<file path="config.mk">
export PLATFORM = ihp-sg13g2
export DESIGN_NAME = interface_name_mon_capture
export DESIGN_NICKNAME = d
export VERILOG_FILES = /design/src/rtl/interface_name_pkg_hdl.sv /design/src/rtl/interface_name_sync_fifo.sv /design/src/rtl/interface_name_mon_capture.sv
export SDC_FILE = /design/constraint.sdc
export NUM_CORES = 1
export LEC_CHECK = 0
export BUFFER_PORTS_ARGS = -buffer_cell sg13g2_buf_2
export CORE_MARGIN = 20
export CORE_UTILIZATION = 65
export CTS_CLUSTER_DIAMETER = 50
export DETAILED_ROUTE_END_ITERATION = 6
export PLACE_DENSITY = 0.94
export SKIP_LAST_GASP = 1
export SYNTH_ARGS = -nofsm -noshare
export SYNTH_HDL_FRONTEND = slang
export SYNTH_SLANG_ARGS = --single-unit
</file>
<file path="constraint.sdc">
create_clock -name clock -period 2.4 [get_ports clock]
set_input_delay 0.12 -clock clock [delete_from_list [all_inputs] [get_ports clock]]
set_output_delay 0.12 -clock clock [all_outputs]
set_load 0.02 [all_outputs]
</file>
<file path="src/rtl/interface_name_pkg_hdl.sv">
// Shared types and default widths for the interface_name HDL-side monitor capture path.
// The record struct matches the default widths; parameterised instances pack the same field order.
package interface_name_pkg_hdl;

  localparam int CAP_ADDR_W = 32;
  localparam int CAP_DATA_W = 32;
  localparam int CAP_BEAT_W = 8;
  localparam int CAP_SEQ_W  = 16;
  localparam int CAP_DEPTH  = 8;

  typedef struct packed {
    logic [CAP_ADDR_W-1:0] addr;
    logic [CAP_BEAT_W-1:0] beats;
    logic [CAP_DATA_W-1:0] xor_data;
    logic [CAP_SEQ_W-1:0]  seq;
  } interface_name_cap_rec_t;

  typedef enum logic {
    CAP_IDLE,
    CAP_COLLECT
  } cap_state_e;

endpackage

</file>
<file path="src/rtl/interface_name_sync_fifo.sv">
// Show-ahead synchronous FIFO with occupancy count; head word reads as zero while empty.
// A push into a full FIFO is accepted only when a pop frees the head slot in the same cycle.
module interface_name_sync_fifo #(
  parameter int WIDTH = 8,
  parameter int DEPTH = 8,
  localparam int AW   = $clog2(DEPTH)
) (
  input  logic             clock,
  input  logic             reset,
  input  logic             push,
  input  logic [WIDTH-1:0] din,
  input  logic             pop,
  output logic [WIDTH-1:0] dout,
  output logic             full,
  output logic             empty,
  output logic [AW:0]      level
);

  logic [WIDTH-1:0] mem [DEPTH];
  logic [AW-1:0]    wr_ptr;
  logic [AW-1:0]    rd_ptr;
  logic             push_ok;
  logic             pop_ok;

  assign empty   = (level == '0);
  assign full    = (level == (AW+1)'(DEPTH));
  assign pop_ok  = pop & ~empty;
  assign push_ok = push & (~full | pop_ok);
  assign dout    = empty ? '0 : mem[rd_ptr];

  always_ff @(posedge clock) begin
    if (reset) begin
      wr_ptr <= '0;
      rd_ptr <= '0;
      level  <= '0;
    end else begin
      // Pointers wrap naturally because DEPTH is a power of two.
      if (push_ok) wr_ptr <= wr_ptr + 1'b1;
      if (pop_ok)  rd_ptr <= rd_ptr + 1'b1;
      case ({push_ok, pop_ok})
        2'b10:   level <= level + 1'b1;
        2'b01:   level <= level - 1'b1;
        default: level <= level;
      endcase
    end
  end

  // NOTE: storage is deliberately not reset; empty masks stale contents and resetting RAM costs logic.
  always_ff @(posedge clock) begin
    if (push_ok) mem[wr_ptr] <= din;
  end

endmodule

</file>
<file path="src/rtl/interface_name_mon_capture.sv">
// Monitor capture stage: assembles valid/ready beats into transaction records and queues them
// for the HVL proxy; records that find the queue full are dropped and counted.
module interface_name_mon_capture
  import interface_name_pkg_hdl::*;
#(
  parameter int ADDR_W = CAP_ADDR_W,
  parameter int DATA_W = CAP_DATA_W,
  parameter int BEAT_W = CAP_BEAT_W,
  parameter int SEQ_W  = CAP_SEQ_W,
  parameter int DEPTH  = CAP_DEPTH
) (
  input  logic                     clock,
  input  logic                     reset,
  input  logic                     enable,
  input  logic                     mon_valid,
  input  logic                     mon_ready,
  input  logic [ADDR_W-1:0]        mon_addr,
  input  logic [DATA_W-1:0]        mon_data,
  input  logic                     mon_last,
  output logic                     txn_valid,
  input  logic                     txn_ready,
  output logic [ADDR_W-1:0]        txn_addr,
  output logic [BEAT_W-1:0]        txn_beats,
  output logic [DATA_W-1:0]        txn_xor,
  output logic [SEQ_W-1:0]         txn_seq,
  output logic [$clog2(DEPTH):0]   fifo_level,
  output logic [15:0]              drop_count,
  output logic                     overflow
);

  localparam int REC_W = ADDR_W + BEAT_W + DATA_W + SEQ_W;

  cap_state_e        state_q, state_d;
  logic [ADDR_W-1:0] addr_q, cur_addr;
  logic [BEAT_W-1:0] beats_q, cur_beats;
  logic [DATA_W-1:0] xor_q, cur_xor;
  logic [SEQ_W-1:0]  seq_ctr;
  logic [REC_W-1:0]  fifo_din, fifo_dout;
  logic              beat, commit, pop, push, drop, full, empty;

  assign beat   = mon_valid & mon_ready & enable;
  assign commit = beat & mon_last;
  assign pop    = txn_valid & txn_ready;
  assign push   = commit & (~full | pop);
  assign drop   = commit & full & ~pop;

  // NOTE: every always_comb output gets a default first so no path leaves it unassigned (no latch).
  always_comb begin
    state_d   = state_q;
    cur_addr  = addr_q;
    cur_beats = beats_q;
    cur_xor   = xor_q;
    case (state_q)
      CAP_IDLE: begin
        if (beat) begin
          cur_addr  = mon_addr;
          cur_beats = BEAT_W'(1);
          cur_xor   = mon_data;
          state_d   = mon_last ? CAP_IDLE : CAP_COLLECT;
        end
      end
      CAP_COLLECT: begin
        if (beat) begin
          if (beats_q != '1) cur_beats = beats_q + 1'b1;
          cur_xor = xor_q ^ mon_data;
          if (mon_last) state_d = CAP_IDLE;
        end
      end
    endcase
  end

  // NOTE: registered state uses non-blocking assignments so every flop samples pre-edge values.
  always_ff @(posedge clock) begin
    if (reset) begin
      state_q <= CAP_IDLE;
      addr_q  <= '0;
      beats_q <= '0;
      xor_q   <= '0;
    end else begin
      state_q <= state_d;
      if (beat) begin
        addr_q  <= cur_addr;
        beats_q <= cur_beats;
        xor_q   <= cur_xor;
      end
    end
  end

  always_ff @(posedge clock) begin
    if (reset) begin
      seq_ctr    <= '0;
      drop_count <= '0;
      overflow   <= 1'b0;
    end else begin
      // Sequence advances on drops too, so consumers can see gaps.
      if (commit) seq_ctr <= seq_ctr + 1'b1;
      if (drop) begin
        overflow <= 1'b1;
        if (drop_count != 16'hFFFF) drop_count <= drop_count + 1'b1;
      end
    end
  end

  assign fifo_din = {cur_addr, cur_beats, cur_xor, seq_ctr};

  interface_name_sync_fifo #(
    .WIDTH (REC_W),
    .DEPTH (DEPTH)
  ) u_fifo (
    .clock (clock),
    .reset (reset),
    .push  (push),
    .din   (fifo_din),
    .pop   (pop),
    .dout  (fifo_dout),
    .full  (full),
    .empty (empty),
    .level (fifo_level)
  );

  assign txn_valid = ~empty;
  assign {txn_addr, txn_beats, txn_xor, txn_seq} = fifo_dout;

endmodule

</file>
# == Word-level counts from Yosys, hierarchy flattened ==
# Memory sizes are Yosys's and may differ from the RTL's. A register that Yosys moved wholly into a read port is not among the register bits.
# Index checks and enable logic that the tools add are counted.
# classes
n_addsub,7
eq_ne,5
muxes,19
bitwise,16
n_reduce_logical,3
# ops
cell,n
$mux 32,4
$mux 88,1
$pmux 32 s2,1
$add 16x1->16 const B,2
$xor 32x32->32,1
$mux 8,3
$ne 16x16->1 const B,1
$pmux 8 s2,1
$and 1x1->1,9
$add 8x1->8 const B,1
$ne 8x8->1 const B,1
$pmux 4 s2,1
$add 3x1->3 const B,2
$mux 3,2
$mux 1,5
$add 4x1->4 const B,1
$eq 4x4->1 const B,1
$logic_not 4->1,1
$not 1->1,4
$sub 4x1->4 const B,1
$eq 2x1->1 const B,1
$eq 2x2->1 const B,1
$or 1x1->1,2
$pmux 1 s2,1
other kinds (2),2
# totals
reg_bits,116
ramBits,704
input_bits,71
out_inout_bits,110
elab_cells,61
memories,1
# memory_table
name,words,word_bits,read_ports,rd_ports_with_merged_regs,wr,line,source
u_fifo.mem,8,88,1,1,1,interface_name_sync_fifo.sv:19,logic [WIDTH-1:0] mem [DEPTH];

# == Depth between registers and ports, before layout ==
# Gate-level depths: netlist (run 1).
# depth
ltp_word,8
ltp_mapped,9
ltp_nobuf,6

# == By module ==
# Synthesis (run 1) repeated with hierarchy kept, for this count alone.
# hier_totals
hier_cells,3366
hier_area_um2,71803.6
# modules_own_cells
module,instances,cells_each,area_each_um2,seq_area_each_um2
interface_name_sync_fifo,1,2777,61815.4,35125.0
interface_name_mon_capture,1,589,9988.2,5192.8

# == Least setup slack after synthesis (run 1) ==
# OpenSTA, ideal clock, no wires.
# synth_timing
path_type,flip-flop to flip-flop
from,register u_fifo.level[0]
to,memory u_fifo.mem[3][40] in the netlist's numbering
setup_ps,118
t_arrival_ps,1133
t_required_ps,2282
setup_slack_ps,1149
path_stages_with_launch,10
n_path_buf,5
period_less_slack_ps,1251
cell_sequence,dfrbpq_1 -> buf_4 -> nor3_1 -> a21oi_2 -> buf_8 -> nand4_1 -> buf_8 -> buf_16 -> buf_8 -> mux2_1
# synth_between
elab_chain_len,8
elab_cells_between_ends,12
cone_classes,eq/ne (1); mux (2); bitwise (8); reduce/logical (1)
# synth_lines
item,line,source
from (decl),interface_name_sync_fifo.sv:16,output logic [AW:0] level
from (signal assigned),interface_name_sync_fifo.sv:41,2'b10: level <= level + 1'b1;
from (signal assigned),interface_name_sync_fifo.sv:42,2'b01: level <= level - 1'b1;
from (signal assigned),interface_name_sync_fifo.sv:43,default: level <= level;
$logic_not 4->1,interface_name_sync_fifo.sv:25,assign empty = (level == '0);
$not 1->1,"interface_name_sync_fifo.sv:27, interface_name_mon_capture.sv:121",
$and 1x1->1,interface_name_mon_capture.sv:43,assign pop = txn_valid & txn_ready;
$or 1x1->1 or $and 1x1->1 (tied branches),"interface_name_mon_capture.sv:44, interface_name_sync_fifo.sv:27",
$and 1x1->1 or $or 1x1->1 (tied branches),"interface_name_mon_capture.sv:44, interface_name_sync_fifo.sv:28",
$and 1x1->1 (*),interface_name_sync_fifo.sv:28,assign push_ok = push & (~full | pop_ok);
$mux 1 (*),interface_name_sync_fifo.sv:50,if (push_ok) mem[wr_ptr] <= din;
$mux 1 (not written as such) (*),interface_name_sync_fifo.sv:50,
to (decl),interface_name_sync_fifo.sv:19,
# Mark *: on every way between the ends. The rest lies on a longest branch, timed or not.

==> results of run 1 <==
## logic make-up (layout without fill, tap and decap cells)
logic type | after synthesis | in the layout | share of synthesized area
AOI/OAI and AO/OA | 523 | 523 | 0.06784
buffers and inverters | 357 | 937 | 0.05782
muxes | 594 | 594 | 0.2039
xor gates and xnor gates | 36 | 36 | 0.007454
and+or+nand+nor | 758 | 758 | 0.08777
other | 1 | 823 | 0.0001035
DFF | 823 | 823 | 0.5752
## report_power, final
group / switching [uW] / internal [uW] / total (uW)
registers: 160 / 19000 / 19200
logic: 1810 / 1250 / 3060
clock network: 5060 / 11200 / 16200
## final timing paths
path                                             startpoint                           to  slack (ns)  cells past startpoint
worst max-delay path                               register                   txn_xor[7]        0.23                      7
worst min-delay path                            mon_addr[5]       addr_q[5]$_SDFFE_PP0P_         0.1                      3
worst max register to register           state_q$_SDFF_PP0_  u_fifo.mem[2][79]$_DFFE_PP_        0.45                      8
worst min register to register  u_fifo.mem[5][60]$_DFFE_PP_  u_fifo.mem[5][60]$_DFFE_PP_        0.28                      2
## state kept, by name, indices dropped and copies added (netlist names), named ones only
register / flops
overflow: 1
addr_q: 32
xor_q: 32
u_fifo.mem: 704
state_q: 1
u_fifo.level: 4
beats_q: 8
u_fifo.rd_ptr: 3
seq_ctr: 16
drop_count: 16
u_fifo.wr_ptr: 3
## worst max-delay path, delay by kind of cell (launching register included)
family	cells	cell delay (ns)
buffers and inverters	4	0.80
AO/OA/AOI/OAI	1	0.18
flip-flops	1	0.33
AND/OR/NAND/NOR	1	0.09
multiplexers	1	0.26
## cell usage in the layout, fill, tap and decap left out, drive strengths merged
cell type / count
a21oi: 229
a221oi: 1
and2: 3
and3: 8
and4: 3
buf: 819
dfrbpq: 823
dlygate4sd3: 61
inv: 57
mux2: 418
mux4: 176
nand2: 357
nand2b: 89
nand3: 51
nand4: 14
nor2: 119
nor2b: 72
nor3: 23
nor4: 13
o21ai: 293
or2: 4
or3: 1
or4: 1
tiehi: 823
xnor2: 22
xor2: 14
## final cells by class
cell class,instances,share of cell area
Clock buffer,186,0.09581
Clock inverter,40,0.002909
Inverter,17,0.001067
Multi-Input combinational cell,1911,0.2967
Sequential cell,823,0.4651
Tie cell,823,0.06890
Timing Repair Buffer,694,0.06955
## per-stage QoR
stage	instances	setup WS, ns
5_1_grt	4494	0.05584
2_1_floorplan	3914	1.149
3_5_place_dp	4207	0.3682
6_report	4494	0.2292
3_3_place_gp	4207	0.4930
4_1_cts	4494	0.1003
## layer usage
layer | track usage | wire [um] | up-vias | share of wire
Metal1 | - | - | 13610 | -
Metal2 | 0.4204 | 88820 | 14560 | 0.54
Metal3 | 0.2019 | 60980 | 1911 | 0.37
Metal4 | 0.01857 | 14740 | 34 | 0.089
Metal5 | 0 | 209 | - | 0.0013
## repair_timing
item                                    CTS  global route
endpoints found under the hold margin    63             0
hold buffers                             61             0
endpoints found under the setup margin    0             4
resized for setup                         0             1
==> flow_metrics.py, run 1 <==
metrics = {
    "global_route": {
        "antenna_found_initial": 0,
        "grt_max_degree": 17,
        "grt_pass1_wl_um": 243500,
        "overflow": 0,
        "grt_pass1_vias": 29690,
        "grt_usage": 0.1541,
    },
    "cts": {
        "clk_pin_slew_ns": 0.02,
        "numClockSinks": 823,
        "cts_buffers": 164,
        "postCtsSetupRepairBufs": 0,
        "cts_tree": "built",
        "clock_path_buffers": 4,
        "htree_levels": 5,
        "root_buffer": "buf_16",
        "clk_latency_ns": 0.41,
    },
    "final_layout": {
        "final_nets": 4505,
        "syn_to_final_growth_pct": 23.67,
        "multi_input_area_sq_um": 25720,
        "n_antenna_cell": 0,
        "n_fill_cell": 3147,
        "drive_gt1_frac": 0.09413,
        "regArea_sq_um": 40320,
        "finalInstanceArea_sq_um": 86690,
        "final_core_util": 0.8134,
    },
    "setup_path": {
        "cp-end-kind": "primary output",
        "worstPathCellList": "buf_8 -> buf_2 -> buf_2 -> mux4_1 -> nand2b_1 -> a21oi_1 -> buf_2",
        "critPathKind": "reg2out",
        "crit_path_max_fanout": 8,
        "critPathArrivalTime_ns": 2.05,
        "crit_slowest_cell": "dfrbpq_1",
        "slowest_delay_ns": 0.33,
        "cp.required_ns": 2.28,
        "crit_top_cell": "buf_2",
        "cp-start-kind": "register",
    },
    "synth": {
        "netlist_top_cells_area": "dfrbpq_1 (58%), mux2_1 (11%), mux4_1 (9.6%)",
        "synth-seq-cells": 823,
        "synth_commonest_cells": "dfrbpq_1 (823), mux2_1 (418), nand2_1 (357)",
        "avgSynthCellArea_sq_um": 22.67,
        "yosys.area.top_type": "dfrbpq_1",
        "synthFlopType": "dfrbpq_1",
        "ys_types": 32,
        "synth_area_sq_um": 70100,
        "yosysMostFrequentCell": "dfrbpq_1",
        "ys_seq_area_frac": 0.5752,
        "yosys_warnings": 1,
        "netlist_instances": 3092,
        "yosysTopAreaCellShare": 0.5752,
    },
    "sta": {
        "max_freq_mhz": 460.7,
        "drv_slew": 0,
        "hold_violations": 0,
        "fin_crit_ns": 2.171,
        "drv_fanout": 1,
        "worst_pin_slew_ns": 0.6774,
        "fin_crit_sh": 0.9045,
        "skew_ns": 0.02217,
        "rsz0062_at_grt": "false",
        "slew_headroom": 0.7298,
        "setup_violations": 0,
        "finalSetupTns_ns": 0,
        "holdWs_ns": 0.09936,
    },
    "worst_hold_path": {
        "hold_class": "in2reg",
    },
    "outcome": {
        "violations": "max-fanout violations",
        "status": "finished, violations left",
    },
    "power_and_ir_drop": {
        "p_leak_uw": 2.023,
        "finalPower_uw": 38440,
        "power_density_nw_per_um2": 443.4,
        "peakVddDrop_mv": 5.972,
    },
    "floorplan": {
        "std_cell_rows": 86,
        "coreArea_sq_um": 106600,
        "dieArea_sq_um": 135700,
        "n_tap_cell": 0,
        "die_y_um": 368.4,
        "fp.dieW_um": 368.4,
        "ios": 181,
        "start_util": 0.6578,
    },
    "place": {
        "globalplace.congestion": 0.5295,
        "dpl.hpwl_um": 96760,
        "placed_cell_area_sq_um": 77140,
        "portBuffers": 180,
    },
    "routing": {
        "vias": 30120,
        "antenna_left": 0,
        "first_iter_violations": 2693,
        "routedWlPerCell_um": 36.66,
        "drc": 0,
        "wl_um": 164800,
        "viasPerCell": 6.702,
        "first_pass_iters": 5,
    },
    "run": {
        "maxCapViolations": 0,
    },
}
Note: power is estimated with default switching activity, not from simulation.
==> run 2, diff against run 1 <==
--- a/config.mk
+++ b/config.mk
@@ -7,10 +7,10 @@
 export LEC_CHECK = 0
 export BUFFER_PORTS_ARGS = -buffer_cell sg13g2_buf_2
 export CORE_MARGIN = 20
-export CORE_UTILIZATION = 65
+export CORE_UTILIZATION = 35
 export CTS_CLUSTER_DIAMETER = 50
 export DETAILED_ROUTE_END_ITERATION = 6
-export PLACE_DENSITY = 0.94
+export PLACE_DENSITY = 0.59
 export SKIP_LAST_GASP = 1
 export SYNTH_ARGS = -nofsm -noshare
 export SYNTH_HDL_FRONTEND = slang
==> flow_metrics.py, run 2 (synthesis gave the netlist of run 1 again) <==
metrics = {
    "routing": {
        "first_pass_iters": 4,
        "vias": 24970,
        "viasPerCell": 5.483,
        "first_iter_violations": 833,
        "wirelength_metal2_um": 70330,
        "wl_um": 131600,
        "metal3_length_um": 60410,
        "routedWlPerCell_um": 28.90,
        "wl_metal4_um": 883,
        "drc": 0,
        "antenna_left": 0,
    },
    "place": {
        "dpl.hpwl_um": 97200,
        "portBuffers": 180,
        "globalplace.congestion": 0.4832,
    },
    "final_layout": {
        "largest-register": "u_fifo.mem",
        "drive_gt1_frac": 0.1120,
        "n_antenna_cell": 0,
        "final_nets": 4529,
        "layout_common_cells": "dfrbpq_1 (823), tiehi (823), mux2_1 (418)",
        "syn_to_final_growth_pct": 26.51,
        "biggestRegsByFlops": "u_fifo.mem: 704 flops, addr_q: 32 flops, xor_q: 32 flops",
        "n_fill_cell": 11260,
        "largest_reg_flops": 704,
    },
    "floorplan": {
        "ios": 181,
        "coreArea_sq_um": 197800,
        "start_util": 0.3543,
        "n_tap_cell": 0,
        "std_cell_rows": 117,
        "fp.dieW_um": 487.5,
        "die_y_um": 487.5,
        "dieArea_sq_um": 237700,
    },
    "sta": {
        "fin_crit_sh": 0.8444,
        "setup_violations": 0,
        "drv_fanout": 1,
        "rsz0062_at_grt": "false",
        "max_freq_mhz": 493.5,
        "fin_crit_ns": 2.026,
        "drv_slew": 0,
        "hold_violations": 0,
        "slew_headroom": 0.7761,
        "worst_pin_slew_ns": 0.5614,
        "skew_ns": 0.01859,
        "finalSetupTns_ns": 0,
    },
    "cts": {
        "clk_latency_ns": 0.42,
        "root_buffer": "buf_16",
        "clock_path_buffers": 4,
        "cts_buffers": 187,
        "numClockSinks": 823,
        "clk_pin_slew_ns": 0.02,
        "cts_tree": "built",
        "htree_levels": 5,
    },
    "worst_hold_path": {
        "hold_class": "in2reg",
    },
    "setup_path": {
        "critPathArrivalTime_ns": 1.91,
        "cp-start-kind": "register",
        "critPathKind": "reg2out",
        "crit_path_max_fanout": 8,
        "r2r-end": "u_fifo.mem[1][20]$_DFFE_PP_",
        "cp.required_ns": 2.28,
        "cp-end-kind": "primary output",
        "ff2ff_setup_slack_ns": 0.69,
        "r2r-start": "u_fifo.level[2]$_SDFFE_PP0P_",
        "reg2regPathDepth": 7,
        "endpoint": "txn_xor[12]",
    },
    "global_route": {
        "grt_usage": 0.07083,
        "antenna_found_initial": 0,
        "overflow": 0,
        "grt_pass1_wl_um": 197600,
        "grt_max_degree": 17,
        "grt_pass1_vias": 26930,
    },
    "power_and_ir_drop": {
        "p_leak_uw": 7.439,
        "power_density_nw_per_um2": 460.6,
        "finalPower_uw": 40840,
        "peakVddDrop_mv": 8.042,
    },
    "run": {
        "maxCapViolations": 0,
    },
    "outcome": {
        "status": "finished, violations left",
        "violations": "max-fanout violations",
    },
}
run 2: changes by cell type in the layout (fill, tap and decap cells not counted), moves of 4 or more:
cell | previous run | this run
buf_1 | 416 | 387
buf_16 | 180 | 206
buf_2 | 212 | 221
buf_4 | 3 | 17
buf_8 | 8 | 30
dlygate4sd3_1 | 61 | 65
inv_2 | 13 | 19
inv_4 | 2 | 11
run 2: per-stage QoR:
step | cell area, sq um | hold WS, ns | utilization | setup WS, ns | std cells
global placement | 77280 | 0.2706 | 0.3906 | 0.4125 | 4204
CTS | 88670 | 0.006612 | 0.4482 | 0.1289 | 4555
floorplan | 76070 | 0.2622 | - | 1.149 | 3914
detailed placement | 77280 | 0.2753 | 0.3906 | 0.4289 | 4204
finish | 88680 | 0.1148 | 0.4482 | 0.3735 | 4555
global route | 88680 | 0.05435 | 0.4482 | 0.1272 | 4555
run 2: worst min path at each step:
stage | startpoint | end | slack (ns) | depth (start not counted)
2_1_floorplan | u_fifo.mem[4][4]$_DFFE_PP_ | u_fifo.mem[4][4]$_DFFE_PP_ | 0.26 | 2
3_3_place_gp | u_fifo.mem[3][76]$_DFFE_PP_ | u_fifo.mem[3][76]$_DFFE_PP_ | 0.27 | 2
4_1_cts | mon_data[29] | u_fifo.mem[5][45]$_DFFE_PP_ | 0.007 | 4
3_5_place_dp | u_fifo.mem[4][68]$_DFFE_PP_ | u_fifo.mem[4][68]$_DFFE_PP_ | 0.28 | 2
6_report | mon_data[29] | u_fifo.mem[5][45]$_DFFE_PP_ | 0.11 | 4
5_1_grt | mon_data[29] | u_fifo.mem[5][45]$_DFFE_PP_ | 0.05 | 4
run 2: area by class of cell:
class,count,area (sq um),area share
tie,823,5973,0.06735
clock inverter,55,393.7,0.004440
clock buffer,231,9934,0.1120
sequential,823,40320,0.4546
multi-input combinational,1911,25730,0.2902
inverter,17,92.53,0.001043
timing repair buffer,695,6240,0.07036
run 2: power by group:
part	switching [uW]	internal, uW	total, uW
registers	126	19000	19100
logic	1710	1300	3010
clock network	5360	13300	18700
total	7190	33600	40800
run 2: what timing repair did:
| item | CTS | global route |
|---|---|---|
| endpoints found under the setup margin | 0 | 2 |
| hold endpoints to repair | 71 | 0 |
| resized for setup | 0 | 1 |
| hold buffers | 65 | 0 |
| setup buffers | 0 | 0 |
run 2: worst max-delay path, cell delays in order (launching register included):
cell	delay, ns
dfrbpq_1	0.47
buf_1	0.23
buf_1	0.26
buf_1	0.22
nand2_1	0.08
a21oi_1	0.11
buf_2	0.13
run 2: metal layers:
| layer | up-vias | share of wire | track usage |
|---|---|---|---|
| Metal1 | 13700 | - | - |
| Metal2 | 11160 | 0.53 | 0.1661 |
| Metal3 | 110 | 0.46 | 0.1211 |
| Metal4 | 0 | 0.0067 | 0 |
| Metal5 | - | 0 | 0 |
==> run 3, diff against run 2 <==
--- a/config.mk
+++ b/config.mk
@@ -10,7 +10,7 @@
 export CORE_UTILIZATION = 35
 export CTS_CLUSTER_DIAMETER = 50
 export DETAILED_ROUTE_END_ITERATION = 6
-export PLACE_DENSITY = 0.59
+export PLACE_DENSITY = 0.61
 export SKIP_LAST_GASP = 1
 export SYNTH_ARGS = -nofsm -noshare
 export SYNTH_HDL_FRONTEND = slang
==> constraint.sdc (replaced) <==
create_clock -name clock -period 1.8 [get_ports clock]
set_input_delay 0.09 -clock clock [delete_from_list [all_inputs] [get_ports clock]]
set_output_delay 0.09 -clock clock [all_outputs]
set_load 0.02 [all_outputs]
==> flow_metrics.py, run 3 (synthesis gave the netlist of run 1 again) <==
metrics = {
    "sta": {
        "holdWs_ns": 0.06366,
        "skew_ns": 0.01649,
        "setup_violations": 0,
        "drv_slew": 0,
        "slew_headroom": 0.8057,
        "rsz0062_at_grt": "true",
        "fin_crit_ns": 1.656,
        "finalSetupTns_ns": 0,
        "fin_crit_sh": 0.9201,
        "worst_pin_slew_ns": 0.4872,
        "drv_fanout": 1,
        "hold_violations": 0,
        "max_freq_mhz": 603.8,
    },
    "final_layout": {
        "n_antenna_cell": 0,
        "final_common_cell": "tiehi",
        "largest-register": "u_fifo.mem",
        "drive_gt1_frac": 0.1437,
        "layout_common_cells": "tiehi (823), dfrbpq_1 (822), mux2_1 (418)",
        "n_fill_cell": 11090,
        "biggestRegsByFlops": "u_fifo.mem: 704 flops, addr_q: 32 flops, xor_q: 32 flops",
        "finalInstanceArea_sq_um": 89530,
        "final_nets": 4556,
        "largest_reg_flops": 704,
        "syn_to_final_growth_pct": 27.71,
        "final_core_util": 0.4525,
    },
    "cts": {
        "htree_levels": 5,
        "numClockSinks": 823,
        "clock_path_buffers": 4,
        "clk_latency_ns": 0.41,
        "root_buffer": "buf_16",
        "cts_buffers": 183,
        "clk_pin_slew_ns": 0.02,
        "cts_tree": "built",
    },
    "routing": {
        "vias": 25170,
        "routedWlPerCell_um": 29.00,
        "viasPerCell": 5.504,
        "first_pass_iters": 5,
        "wl_um": 132600,
        "antenna_left": 0,
        "first_iter_violations": 972,
        "drc": 0,
    },
    "setup_path": {
        "crit_path_max_fanout": 6,
        "critPathArrivalTime_ns": 1.57,
        "critPathKind": "reg2out",
        "cp-end-kind": "primary output",
        "cp-start-kind": "register",
        "cp.required_ns": 1.71,
    },
    "outcome": {
        "status": "finished, violations left",
        "violations": "max-fanout violations",
    },
    "global_route": {
        "antenna_found_initial": 0,
        "grt_max_degree": 17,
        "overflow": 0,
        "grt_pass1_vias": 27280,
        "grt_pass1_wl_um": 200300,
        "grt_usage": 0.07157,
    },
    "floorplan": {
        "dieArea_sq_um": 237700,
        "coreArea_sq_um": 197800,
        "std_cell_rows": 117,
        "fp.dieW_um": 487.5,
        "die_y_um": 487.5,
        "n_tap_cell": 0,
        "start_util": 0.3543,
        "ios": 181,
    },
    "power_and_ir_drop": {
        "clockPowerShare": 0.443,
        "p_int_uw": 44010,
        "power_frac_seq": 0.478,
        "peakVddDrop_mv": 13.57,
        "switchingPower_uw": 9362,
        "power_density_nw_per_um2": 596.3,
        "finalPower_uw": 53380,
        "share_comb_of_total_power": 0.079,
        "p_sw_frac": 0.1754,
        "p_leak_uw": 7.429,
    },
    "place": {
        "dpl.hpwl_um": 98590,
        "globalplace.congestion": 0.4857,
        "placed_cell_area_sq_um": 78350,
        "portBuffers": 180,
    },
    "run": {
        "maxCapViolations": 0,
    },
    "worst_hold_path": {
        "hold_class": "in2reg",
    },
}
run 3: cell count changes in the layout (fill, tap and decap cells not counted), moves of 7 or more:
cell and delta:
buf_1 -125, buf_2 +70, buf_4 +44, buf_8 +31, buf_16 -7
run 3: stage by stage:
stage / instances / worst slack [ns]
3_5_place_dp: 4235 / -0.09084
4_1_cts: 4572 / -0.01255
6_report: 4572 / 0.1438
2_1_floorplan: 3914 / 0.5490
5_1_grt: 4572 / -0.03253
3_3_place_gp: 4235 / -0.07783
run 3: final cells by class:
type                            count  area (sq um)  share of cell area
Tie cell                          823          5973             0.06672
Sequential cell                   823         40320              0.4504
Inverter                           17         92.53            0.001034
Clock buffer                      213          9335              0.1043
Timing Repair Buffer              726          7619             0.08510
Multi-Input combinational cell   1911         25760              0.2878
Clock inverter                     59         422.8            0.004722
run 3: worst paths after layout:
check                                             startpoint                             to  slack [ns]  depth (start not counted)
worst min-delay path                                   reset  u_fifo.wr_ptr[2]$_SDFFE_PP0P_        0.06                          3
worst max-delay path                                register                   txn_addr[16]        0.14                          7
worst max register to register  u_fifo.level[1]$_SDFFE_PP0P_    u_fifo.mem[4][61]$_DFFE_PP_        0.28                          9
worst min register to register   u_fifo.mem[5][83]$_DFFE_PP_    u_fifo.mem[5][83]$_DFFE_PP_        0.28                          2
run 3: power by group through the flow:
| stage | Combinational (uW) | Clock (uW) | Sequential [uW] |
|---|---|---|---|
| after floorplan | 2590 | 0 | 25600 |
| after global placement | 3980 | 0 | 25700 |
| after detailed placement | 3990 | 0 | 25700 |
| after CTS | 4150 | 23900 | 25500 |
| after global routing | 4640 | 24700 | 25500 |
| final | 4210 | 23700 | 25500 |
run 3: critical path: stages (launching register included):
cell and delay [ns]:
dfrbpq_1 0.23, buf_8 0.12, buf_1 0.16, buf_4 0.18, mux4_1 0.11, nand2b_1 0.06, a21oi_1 0.15, buf_2 0.15
run 3: timing repair:
action / in CTS / in global routing
resized for setup: 40 / 34
setup endpoints to repair: 80 / 61
hold buffers: 65 / 0
pin swaps: 0 / 1
endpoints found under the hold margin: 69 / 0
setup buffers: 0 / 0
run 3: per-layer routing:
metal	vias to the layer above	wire length, um	global-route usage
Metal4	0	847	0.0005404
Metal2	11270	71080	0.1685
Metal1	13740	-	-
Metal3	155	60670	0.1214
Metal5	-	0	0
